## config.mk

```make
export PLATFORM = asap7
export DESIGN_NAME = mx_block_acc_sequencer
export DESIGN_NICKNAME = d
export VERILOG_FILES = /design/src/rtl/mx_block_acc_sequencer.sv
export SDC_FILE = /design/constraint.sdc
export NUM_CORES = 1
export LEC_CHECK = 0
export BUFFER_PORTS_ARGS = -buffer_cell BUFx2_ASAP7_75t_R
export CAP_MARGIN = 20
export CORE_ASPECT_RATIO = 0.6
export CORE_MARGIN = 1.2
export CORE_UTILIZATION = 45
export CORNER = BC
export CTS_BUF_LIST = BUFx16f_ASAP7_75t_R
export DETAILED_ROUTE_END_ITERATION = 6
export PLACE_DENSITY = 0.75
export SYNTH_ARGS = -nofsm -noshare
export SYNTH_HDL_FRONTEND = slang
export SYNTH_SLANG_ARGS = --single-unit
```

## constraint.sdc

```tcl
# times in ps, capacitances in fF
create_clock -name clk -period 260 [get_ports clk]
set_input_delay 26 -clock clk [delete_from_list [all_inputs] [get_ports clk]]
set_output_delay 26 -clock clk [all_outputs]
set_load 5 [all_outputs]
```

## src/rtl/mx_block_acc_sequencer.sv

```systemverilog
// Sequencer for the MX accumulator datapath: feeds products into the combinational
// BF16 adder one per cycle, owns the running sum, and returns it on a valid/ready port.
module mx_block_acc_sequencer #(
    parameter int PROD_WIDTH = 12,
    parameter int BLOCK_SIZE = 32
) (
    input  logic                  clk,
    input  logic                  rst,
    input  logic                  start,
    input  logic [7:0]            num_blocks,
    input  logic                  in_valid,
    output logic                  in_ready,
    input  logic                  in_sign,
    input  logic [8:0]            in_exp,
    input  logic [PROD_WIDTH-1:0] in_mant,
    output logic                  mx_prod_sign,
    output logic [8:0]            mx_prod_exp,
    output logic [PROD_WIDTH-1:0] mx_prod_mant,
    output logic [15:0]           mx_acc_in,
    output logic                  mx_new_block,
    input  logic [15:0]           mx_acc_out,
    output logic                  out_valid,
    input  logic                  out_ready,
    output logic [15:0]           out_data,
    output logic                  busy
);

    localparam int EW = $clog2(BLOCK_SIZE);
    localparam logic [EW-1:0] ELEM_LAST = EW'(BLOCK_SIZE - 1);

    typedef enum logic [1:0] {
        ST_IDLE,
        ST_ACCUM,
        ST_OUT
    } state_t;

    state_t          state_q, state_d;
    logic [15:0]     acc_q, acc_d;
    logic [EW-1:0]   elem_q, elem_d;
    logic [7:0]      blk_q, blk_d;
    logic [7:0]      nblk_q, nblk_d;

    logic            accept;
    logic            last_elem;
    logic            last_blk;

    assign accept    = (state_q == ST_ACCUM) && in_valid;
    assign last_elem = (elem_q == ELEM_LAST);
    assign last_blk  = (blk_q == (nblk_q - 8'd1));

    always_ff @(posedge clk or posedge rst) begin
        if (rst) begin
            state_q <= ST_IDLE;
            acc_q   <= 16'h0000;
            elem_q  <= '0;
            blk_q   <= 8'd0;
            nblk_q  <= 8'd0;
        end else begin
            state_q <= state_d;
            acc_q   <= acc_d;
            elem_q  <= elem_d;
            blk_q   <= blk_d;
            nblk_q  <= nblk_d;
        end
    end

    always_comb begin
        state_d = state_q;
        acc_d   = acc_q;
        elem_d  = elem_q;
        blk_d   = blk_q;
        nblk_d  = nblk_q;
        unique case (state_q)
            ST_IDLE: begin
                if (start) begin
                    acc_d = 16'h0000;
                    // A zero-length dot product skips straight to presenting 0.
                    if (num_blocks != 8'd0) begin
                        nblk_d  = num_blocks;
                        elem_d  = '0;
                        blk_d   = 8'd0;
                        state_d = ST_ACCUM;
                    end else begin
                        state_d = ST_OUT;
                    end
                end
            end
            ST_ACCUM: begin
                if (accept) begin
                    acc_d = mx_acc_out;
                    if (last_elem) begin
                        elem_d = '0;
                        blk_d  = blk_q + 8'd1;
                        if (last_blk) begin
                            state_d = ST_OUT;
                        end
                    end else begin
                        elem_d = elem_q + EW'(1);
                    end
                end
            end
            ST_OUT: begin
                if (out_ready) begin
                    state_d = ST_IDLE;
                end
            end
            default: begin
                state_d = ST_IDLE;
            end
        endcase
    end

    // Handshake outputs decode state only; no path from in_valid or out_ready.
    assign in_ready     = (state_q == ST_ACCUM);
    assign out_valid    = (state_q == ST_OUT);
    assign busy         = (state_q != ST_IDLE);
    assign out_data     = acc_q;
    assign mx_acc_in    = acc_q;
    assign mx_new_block = (state_q == ST_ACCUM) && (elem_q == '0);
    assign mx_prod_sign = in_sign;
    assign mx_prod_exp  = in_exp;
    assign mx_prod_mant = in_mant;

endmodule
```

## asap7_excerpts/config.mk

```make
# Some lines of asap7/config.mk
# A value set with ?= is a default, which the design's own settings replace.
export DONT_USE_CELLS          = *x1p*_ASAP7* *xp*_ASAP7*
export DONT_USE_CELLS          += SDF* ICG*
export IO_PLACER_H             ?= M4
export IO_PLACER_V             ?= M5
export PLACE_DENSITY ?= 0.60
export MIN_ROUTING_LAYER       ?= M2
export MIN_CLK_ROUTING_LAYER   ?= M4
export MAX_ROUTING_LAYER       ?= M7
```

## asap7_excerpts/tech.lef

```lef
# Some lines of asap7/lef/asap7_tech_1x_201209.lef
LAYER M1
  TYPE ROUTING ;
  DIRECTION VERTICAL ;
  PITCH 0.036 ;
  WIDTH 0.018 ;
END M1
LAYER M2
  TYPE ROUTING ;
  DIRECTION HORIZONTAL ;
  WIDTH 0.018 ;
  PITCH 0.045 0.036 ;
END M2
LAYER M3
  TYPE ROUTING ;
  DIRECTION VERTICAL ;
  PITCH 0.036 ;
  WIDTH 0.018 ;
END M3
LAYER M4
  TYPE ROUTING ;
  DIRECTION HORIZONTAL ;
  PITCH 0.048 ;
  WIDTH 0.024 ;
END M4
LAYER M5
  TYPE ROUTING ;
  DIRECTION VERTICAL ;
  PITCH 0.048 ;
  WIDTH 0.024 ;
END M5
LAYER M6
  TYPE ROUTING ;
  DIRECTION HORIZONTAL ;
  PITCH 0.064 ;
  WIDTH 0.032 ;
END M6
LAYER M7
  TYPE ROUTING ;
  DIRECTION VERTICAL ;
  PITCH 0.064 ;
  WIDTH 0.032 ;
  TYPE ROUTING ;
  DIRECTION VERTICAL ;
END M7
# Some lines of asap7/lef/asap7sc7p5t_28_R_1x_220121a.lef
SITE asap7sc7p5t
  CLASS CORE ;
  SIZE 0.054 BY 0.270 ;
END asap7sc7p5t
```

## asap7_excerpts/setRC.tcl

```tcl
# Some lines of asap7/setRC.tcl
# Resistance in kohm and capacitance in fF, per um of wire. Final timing uses extracted values instead.
set_layer_rc -layer M2 -resistance 4.62311E-02 -capacitance 1.84542E-01
set_layer_rc -layer M3 -resistance 3.63251E-02 -capacitance 1.53955E-01
set_layer_rc -layer M4 -resistance 2.03083E-02 -capacitance 1.89434E-01
set_layer_rc -layer M5 -resistance 1.93005E-02 -capacitance 1.71593E-01
set_layer_rc -layer M6 -resistance 1.18619E-02 -capacitance 1.76146E-01
set_layer_rc -layer M7 -resistance 1.25311E-02 -capacitance 1.47030E-01
set_wire_rc -signal -resistance 3.23151E-02 -capacitance 1.73323E-01
set_wire_rc -clock -resistance 5.13971E-02 -capacitance 1.44549E-01
```

## asap7_excerpts/cells.lib

```liberty
/* Parts of the Liberty data used for synthesis and timing (excerpt, values as in the source).
   Cells: for some kinds of gate, the type with the most total area after synthesis. Some cells of
   the worst setup path after synthesis are included. Delay tables are given for some arcs of that
   path. Further tables are examples, with their first few index points only. All files have the
   units and conditions of the first. Other cells, attributes and tables are omitted. */
/* asap7/lib/NLDM/asap7sc7p5t_AO_RVT_FF_nldm_211120.lib.gz */
library (asap7sc7p5t_AO_RVT_FF_nldm_211120) {
  delay_model : table_lookup;
  capacitive_load_unit (1,ff);
  leakage_power_unit : "1pW";
  time_unit : "1ps";
  voltage_unit : "1V";
  input_threshold_pct_fall : 50;
  input_threshold_pct_rise : 50;
  nom_temperature : 0;
  nom_voltage : 0.77;
  output_threshold_pct_fall : 50;
  output_threshold_pct_rise : 50;
  slew_lower_threshold_pct_fall : 10;
  slew_lower_threshold_pct_rise : 10;
  slew_upper_threshold_pct_fall : 90;
  slew_upper_threshold_pct_rise : 90;
  operating_conditions (PVT_0P77V_0C) {
    process : 1;
    temperature : 0;
    voltage : 0.77;
  }
  cell (AO32x1_ASAP7_75t_R) {
    area : 0.11664;
    leakage_power () {
      value : 81.0493;
    }
    pin (Y) {
      direction : output;
      function : "(A1 * A2 * A3) + (B1 * B2)";
      max_capacitance : 46.08;
    }
    pin (A1) {
      direction : input;
      capacitance : 0.555933;
    }
    pin (A2) {
      direction : input;
      capacitance : 0.469737;
    }
    pin (A3) {
      direction : input;
      capacitance : 0.517448;
    }
    pin (B1) {
      direction : input;
      capacitance : 0.485909;
    }
    pin (B2) {
      direction : input;
      capacitance : 0.443089;
    }
  }
}
/* asap7/lib/NLDM/asap7sc7p5t_INVBUF_RVT_FF_nldm_220122.lib.gz */
library (asap7sc7p5t_INVBUF_RVT_FF_nldm_211120) {
  power_lut_template (power_template_7x7_x1) {
    variable_1 : input_transition_time;
    variable_2 : total_output_net_capacitance;
  }
  cell (BUFx2_ASAP7_75t_R) {
    area : 0.0729;
    leakage_power () {
      value : 86.9786;
    }
    pin (Y) {
      direction : output;
      function : "A";
      max_capacitance : 92.16;
      internal_power () {
        related_pin : "A";
        rise_power (power_template_7x7_x1) {
          index_1 ("5, 10");
          index_2 ("1.44, 2.88, 5.76");
          values ( \
            "0.225307, 0.235589, 0.246502", \
            "0.218563, 0.227516, 0.237905" \
          );
        }
      }
    }
    pin (A) {
      direction : input;
      capacitance : 0.577042;
    }
  }
  cell (INVx1_ASAP7_75t_R) {
    area : 0.04374;
    leakage_power () {
      value : 32.6162;
    }
    pin (Y) {
      direction : output;
      function : "!A";
      max_capacitance : 46.08;
    }
    pin (A) {
      direction : input;
      capacitance : 0.683716;
    }
  }
}
/* asap7/lib/NLDM/asap7sc7p5t_OA_RVT_FF_nldm_211120.lib.gz */
library (asap7sc7p5t_OA_RVT_FF_nldm_211120) {
  lu_table_template (delay_template_7x7_x1) {
    variable_1 : input_net_transition;
    variable_2 : total_output_net_capacitance;
  }
  cell (OA21x2_ASAP7_75t_R) {
    area : 0.10206;
    leakage_power () {
      value : 118.393;
    }
    pin (Y) {
      direction : output;
      function : "(A1 * B) + (A2 * B)";
      max_capacitance : 92.16;
    }
    pin (A1) {
      direction : input;
      capacitance : 0.618357;
    }
    pin (A2) {
      direction : input;
      capacitance : 0.64849;
    }
    pin (B) {
      direction : input;
      capacitance : 0.636321;
    }
  }
  cell (OAI21x1_ASAP7_75t_R) {
    area : 0.11664;
    pin (Y) {
      direction : output;
      function : "(!A1 * !A2) + (!B)";
      max_capacitance : 46.08;
      timing () {
        related_pin : "A2";
        timing_sense : negative_unate;
        timing_type : combinational;
        cell_rise (delay_template_7x7_x1) {
          index_1 ("5, 10, 20, 40, 80, 160, 320");
          index_2 ("0.72, 1.44, 2.88, 5.76, 11.52, 23.04, 46.08");
          values ( \
            "7.62249, 9.5004, 13.1941, 20.5259, 35.1274, 64.3086, 122.646", \
            "8.79694, 10.7015, 14.4116, 21.754, 36.3768, 65.5727, 123.861", \
            "10.6223, 12.7978, 16.8088, 24.1873, 38.8103, 68.0325, 126.366", \
            "13.2696, 15.9262, 20.5735, 28.794, 43.4584, 72.717, 131.206", \
            "17.2274, 20.5181, 26.2519, 36.0986, 52.9224, 82.4706, 140.835", \
            "23.354, 27.4966, 34.5892, 46.7621, 66.4664, 100.974, 160.968", \
            "32.9131, 38.2257, 47.4283, 62.7154, 87.3468, 128.026, 197.173" \
          );
        }
      }
    }
    pin (A1) {
      direction : input;
      capacitance : 1.23921;
    }
    pin (A2) {
      direction : input;
      capacitance : 1.07892;
    }
    pin (B) {
      direction : input;
      capacitance : 1.37889;
    }
  }
}
/* asap7/lib/NLDM/asap7sc7p5t_SIMPLE_RVT_FF_nldm_211120.lib.gz */
library (asap7sc7p5t_SIMPLE_RVT_FF_nldm_250407) {
  lu_table_template (delay_template_7x7) {
    variable_1 : input_net_transition;
    variable_2 : total_output_net_capacitance;
  }
  cell (AND3x2_ASAP7_75t_R) {
    area : 0.10206;
    pin (Y) {
      direction : output;
      function : "(A * B * C)";
      max_capacitance : 92.16;
      timing () {
        related_pin : "C";
        timing_sense : positive_unate;
        timing_type : combinational;
        cell_rise (delay_template_7x7) {
          index_1 ("5, 10, 20, 40, 80, 160, 320");
          index_2 ("1.44, 2.88, 5.76, 11.52, 23.04, 46.08, 92.16");
          values ( \
            "20.8595, 23.7911, 28.6501, 37.0738, 52.7043, 83.2407, 144.086", \
            "21.5565, 24.4839, 29.3456, 37.7633, 53.3973, 83.9436, 144.774", \
            "22.8341, 25.763, 30.6164, 39.0352, 54.6688, 85.2211, 146.055", \
            "24.8464, 27.8319, 32.7705, 41.267, 56.9442, 87.4818, 148.321", \
            "27.9655, 31.0326, 36.036, 44.6269, 60.4475, 91.0697, 151.908", \
            "32.5601, 35.8158, 40.9738, 49.7267, 65.5362, 96.2103, 157.218", \
            "38.5549, 42.1204, 47.6565, 56.7682, 72.9357, 103.655, 164.643" \
          );
        }
      }
    }
    pin (A) {
      direction : input;
      capacitance : 0.654126;
    }
    pin (B) {
      direction : input;
      capacitance : 0.612335;
    }
    pin (C) {
      direction : input;
      capacitance : 0.645518;
    }
  }
  cell (OR2x6_ASAP7_75t_R) {
    area : 0.17496;
    pin (Y) {
      direction : output;
      function : "(A) + (B)";
      max_capacitance : 184.32;
      timing () {
        related_pin : "B";
        timing_sense : positive_unate;
        timing_type : combinational;
        cell_fall (delay_template_7x7) {
          index_1 ("5, 10, 20, 40, 80, 160, 320");
          index_2 ("2.88, 5.76, 11.52, 23.04, 46.08, 92.16, 184.32");
          values ( \
            "18.3755, 20.3946, 23.6763, 29.1725, 38.9046, 57.3727, 93.8161", \
            "19.5842, 21.6025, 24.8864, 30.3842, 40.1195, 58.591, 95.0375", \
            "21.9088, 23.9224, 27.1993, 32.7001, 42.4409, 60.9143, 97.3651", \
            "25.7401, 27.8116, 31.1491, 36.7153, 46.5087, 64.9737, 101.429", \
            "31.3391, 33.5084, 36.9886, 42.6791, 52.6359, 71.1958, 107.623", \
            "39.3928, 41.703, 45.4085, 51.3458, 61.4558, 80.0468, 116.536", \
            "50.9314, 53.4639, 57.5182, 63.8777, 74.4057, 93.2621, 129.676" \
          );
        }
      }
    }
    pin (A) {
      direction : input;
      capacitance : 1.11296;
    }
    pin (B) {
      direction : input;
      capacitance : 1.10821;
    }
  }
}
/* asap7/lib/NLDM/asap7sc7p5t_SEQ_RVT_FF_nldm_220123.lib */
library (asap7sc7p5t_SEQ_RVT_FF_nldm_220123) {
  power_lut_template (passive_power_template_7x1) {
    variable_1 : input_transition_time;
  }
  cell (DFFASRHQNx1_ASAP7_75t_R) {
    area : 0.37908;
    leakage_power () {
      value : 190.671;
    }
    pin (QN) {
      direction : output;
      function : "IQN";
      max_capacitance : 46.08;
    }
    pin (CLK) {
      direction : input;
      capacitance : 0.503152;
      internal_power () {
        when : "(!D * !RESETN * !SETN * !QN)";
        rise_power (passive_power_template_7x1) {
          index_1 ("5, 10, 20");
          values ( \
            "0.3345, 0.32966, 0.324972" \
          );
        }
      }
    }
    pin (D) {
      direction : input;
      capacitance : 0.623429;
    }
    pin (RESETN) {
      direction : input;
      capacitance : 0.802909;
    }
    pin (SETN) {
      direction : input;
      capacitance : 1.16446;
    }
    ff (IQN,IQNN) {
      clear : "!SETN";
      clocked_on : "CLK";
      next_state : "!D";
      preset : "!RESETN";
    }
  }
}
```

Cells and area after synthesis, for the excerpt's cell types --
Cells by type:
- DFFASRHQNx1 | number 39, area 14.784 µm²
- BUFx2 | number 44, area 3.208 µm²
- AO32x1 | number 17, area 1.983 µm²
- INVx1 | number 33, area 1.443 µm²
- OA21x2 | number 12, area 1.225 µm²
- OAI21x1 | number 7, area 0.816 µm²
- AND3x2 | number 3, area 0.306 µm²
- OR2x6 | number 1, area 0.175 µm²
- other types (26) | number 96, area 10.410 µm²
- total | number 252, area 34.350 µm²

Worst setup path after synthesis, arc by arc --
OpenSTA, ideal clock, no wires.
Start of the path: kind register -> register, clock arrival at the launching flip-flop 0.0 ps
Arc by arc:
- DFFASRHQNx1 | pins CLK to QN, edges rise to fall, input transition 0.0 ps, load 1.33 fF, cell delay 38.3 ps, arrival at the output 38.3 ps
- BUFx6f | pins A to Y, edges fall to fall, input transition 18.3 ps, load 5.52 fF, cell delay 17.4 ps, arrival at the output 55.7 ps
- OR3x2 | pins A to Y, edges fall to fall, input transition 8.4 ps, load 2.84 fF, cell delay 26.4 ps, arrival at the output 82.1 ps
- OR2x6 | pins B to Y, edges fall to fall, input transition 14.1 ps, load 3.00 fF, cell delay 20.6 ps, arrival at the output 102.8 ps
- OA21x2 | pins A2 to Y, edges fall to fall, input transition 8.4 ps, load 4.37 fF, cell delay 22.4 ps, arrival at the output 125.2 ps
- OR4x2 | pins D to Y, edges fall to fall, input transition 15.7 ps, load 3.85 fF, cell delay 38.3 ps, arrival at the output 163.5 ps
- OAI21x1 | pins A2 to Y, edges fall to rise, input transition 18.6 ps, load 0.65 fF, cell delay 10.1 ps, arrival at the output 173.6 ps
- AND3x2 | pins C to Y, edges rise to rise, input transition 12.6 ps, load 0.62 fF, cell delay 20.2 ps, arrival at the output 193.9 ps
End of the path: arrival time 193.9 ps, required time 245.2 ps, path slack 51.4 ps

==> results_dict.tcl <==
set metrics [dict create \
    n_antenna_cell 0 \
    r2r-start "state_q[1]$_DFFE_PP0P_" \
    wirelength_um 699 \
    wl_per_cell_um 1.91 \
    ys.flop_type "DFFASRHQNx1" \
    ant_nets 0 \
    routedLengthm2_um 268 \
    synth_comb_area_leader "compound AO/OA/AOI/OAI gates" \
    start_kind "flip-flop" \
    dieWidth_um 13.7 \
    die-area_um2 125 \
    dp_hpwl_um 559 \
    cts_tree "done" \
    synth_warnings 1 \
    required_ps 277 \
    io-pin-count 109 \
    n_fill_cell 371 \
    gr-total-overflow 0 \
    hold_viol_final 0 \
    max-slew-margin-rel_pct 70.3 \
    postLayoutCellArea_um2 40.6 \
    hold_ws_ps 8.46 \
    critical_path.endpoint "blk_q[4]$_DFFE_PP0P_" \
    regArea_um2 14.8 \
    grt_usage_pct 7.12 \
    dr.pass1.iters 4 \
    fmax_ghz 4.44 \
    min_period_ps 225 \
    cts-htree-levels 2 \
    cts_hold_buffers 0 \
    synthesis.area_um2 34.4 \
    critPathKind "reg -> reg" \
    drt_iter0_markers 96 \
    tightestPinTransition_ps 95.2 \
    min_period_over_period_pct 86.7 \
    cts_resized 0 \
    crit_chain "NAND2x1, OR3x2, NAND3x2, NOR3x1, XNOR2x2, AND2x2" \
    num_rows 24 \
    cts_max_path_buffers 2 \
    startpoint "state_q[1]$_DFFE_PP0P_" \
    initial_core_util_pct 47.2 \
    syn_area_per_cell_um2 0.136 \
    viasPerCell 6.76 \
    synth-seq-cells 39 \
    r2r_cells 6 \
    p_per_area_nw_per_um2 20700 \
    die-height_um 9.17 \
    status "finished clean" \
    drv_cap 0 \
    drive_gt1_share_pct 38.4 \
    r2r_setup_slack_ps 35 \
    cp_max_fo 11 \
    grt_setup_unrepaired "no" \
    core_area_um2 72.8 \
    irDropWorstVdd_uv 9840 \
    critPathArrivalTime_ps 243 \
    root_buffer "BUFx16f" \
    m4WireLength_um 80 \
    grt_pass1_wl_mm 1.13 \
    cts_buffers 5 \
    area_delta_synth_final_pct 18.2 \
    synthSimpleGateAreaFrac_pct 18.5 \
    clock_sinks 39 \
    multi_input_area_um2 14.4 \
    finalSetupViolations 0 \
    postCtsSetupRepairBufs 0 \
    synthArstFlopShare_pct 100 \
    slowest_stage "DFFASRHQNx1" \
    clk_latency_ps 32 \
    finalWeightedCongestion 0.557 \
    yosysSeqAreaShare_pct 43.0 \
    fin_tns_setup_ps 0 \
    synth-adder-area-share_pct 0 \
    worstHoldPathType "in -> reg" \
    grt_max_degree 40 \
    reg2reg_to "blk_q[4]$_DFFE_PP0P_" \
    slew_violations 0 \
    clk_pin_slew_ps 9 \
    syn_inst 252 \
    fin_nets 368 \
    grt_pass1_vias 2283 \
    drc_errors 0 \
    fin_worst_skew_ps 2.28 \
    fin_util_pct 55.8 \
    synth_compound_area_share_pct 19.2 \
    power.leakage_nw 21.6 \
    cp-end-kind "flip-flop" \
    vias 2475 \
    portBuffers 64 \
    m3WireLength_um 307 \
    synth-xor-area-share_pct 4.20 \
    critPathMaxStageDelay_ps 73 \
    post_synth_num_cell_types 34 \
    dpl_cell_area_um2 38.8 \
]
[report_power, final]
| group | leakage, nW | internal, W | switching (W) |
|---|---|---|---|
| clock network | 1.74 | 0.000180 | 0.0000986 |
| logic | 15.2 | 0.000129 | 0.000124 |
| registers | 4.64 | 0.000250 | 0.0000586 |
| total | 21.6 | 0.000559 | 0.000281 |
[cells in the mapped netlist (2+ instances only)]
| cell | n | area (um^2) |
|---|---|---|
| BUFx2 | 44 | 3.21 |
| DFFASRHQNx1 | 39 | 14.8 |
| INVx1 | 33 | 1.44 |
| AO32x1 | 17 | 1.98 |
| NAND2x1 | 12 | 1.05 |
| OA21x2 | 12 | 1.22 |
| AO21x1 | 11 | 0.962 |
| AND3x1 | 7 | 0.612 |
| OAI21x1 | 7 | 0.816 |
| OR3x1 | 7 | 0.612 |
| AND2x2 | 6 | 0.525 |
| NOR2x1 | 5 | 0.437 |
| OR4x1 | 5 | 0.510 |
| XNOR2x2 | 5 | 0.802 |
| AOI21x1 | 4 | 0.467 |
| BUFx3 | 4 | 0.350 |
| OR2x2 | 4 | 0.350 |
| XOR2x2 | 4 | 0.642 |
| AND3x2 | 3 | 0.306 |
| NOR3x1 | 3 | 0.481 |
| AND4x1 | 2 | 0.204 |
| AND5x1 | 2 | 0.233 |
| AO31x2 | 2 | 0.467 |
| OA211x2 | 2 | 0.233 |
| OR3x2 | 2 | 0.204 |
| OR4x2 | 2 | 0.233 |
[state kept, by name (all words and copies together) (netlist names)]
signal and cells:
state_q 2, mx_acc_in 16, nblk_q 8, blk_q 8, elem_q 5
[worst max-delay path: cells and delay by family, from the launching register on]
family	cells	cell delay, ps
xor gates and xnor gates	1	25
DFF	1	73
and+or+nand+nor	5	108
[area by class of cell]
type                    instances  area share [%]
inverters                      33            3.55
clock buffers                   5            3.95
tie cells                      39            4.20
repair buffers                 69            12.6
multi-input cells             130            35.4
flip-flops and latches         39            36.4
well taps                      48            3.45
clock inverters                 3           0.467
[how the worst min path moves through the flow]
stage,cells past startpoint,endpoint,startpoint
final,2,mx_acc_in[4]$_DFFE_PP0P_,mx_acc_out[4]
after global routing,2,mx_acc_in[0]$_DFFE_PP0P_,mx_acc_out[0]
after CTS,2,mx_acc_in[0]$_DFFE_PP0P_,mx_acc_out[0]
after detailed placement,2,mx_acc_in[2]$_DFFE_PP0P_,mx_acc_out[2]
after global placement,2,mx_acc_in[8]$_DFFE_PP0P_,mx_acc_out[8]
after floorplan,1,mx_acc_in[0]$_DFFE_PP0P_,mx_acc_out[0]
[stage by stage]
stage,power [W],cells,setup WS (ps)
floorplan,0.000545,290,51.4
global placement,0.000559,358,45.3
detailed placement,0.000563,358,40.0
CTS,0.000840,366,37.0
global route,0.000862,366,26.1
finish,0.000840,366,34.7
[cell usage in the layout (no fill, tap or decap), types with 5 or more instances in the layout]
cell	n
OR4x1	5
BUFx2	64
OR3x1	7
AO32x1	17
TIEHIx1	39
DFFASRHQNx1	39
OA21x2	12
INVx1	34
XNOR2x2	5
AND2x2	6
BUFx16f	5
NOR2x1	5
BUFx3	5
NAND2x1	12
AND3x1	7
AO21x1	11
OAI21x1	7
[per-layer routing]
layer,GRT usage [%],vias to the layer above
M1,-,912
M2,16.7,1288
M3,12.3,186
M4,2.89,87
M5,3.30,2
M6,0.0532,0
M7,0,-
[kinds of logic (layout without fill, tap and decap cells)]
| family | count (synthesis) | after routing |
|---|---|---|
| XOR/XNOR | 9 | 9 |
| buffers and inverters | 82 | 110 |
| AO/OA/AOI/OAI | 58 | 58 |
| AND/OR/NAND/NOR | 63 | 63 |
| flip-flops | 39 | 39 |
| other | 1 | 39 |
(Power assumes the default switching activity.)
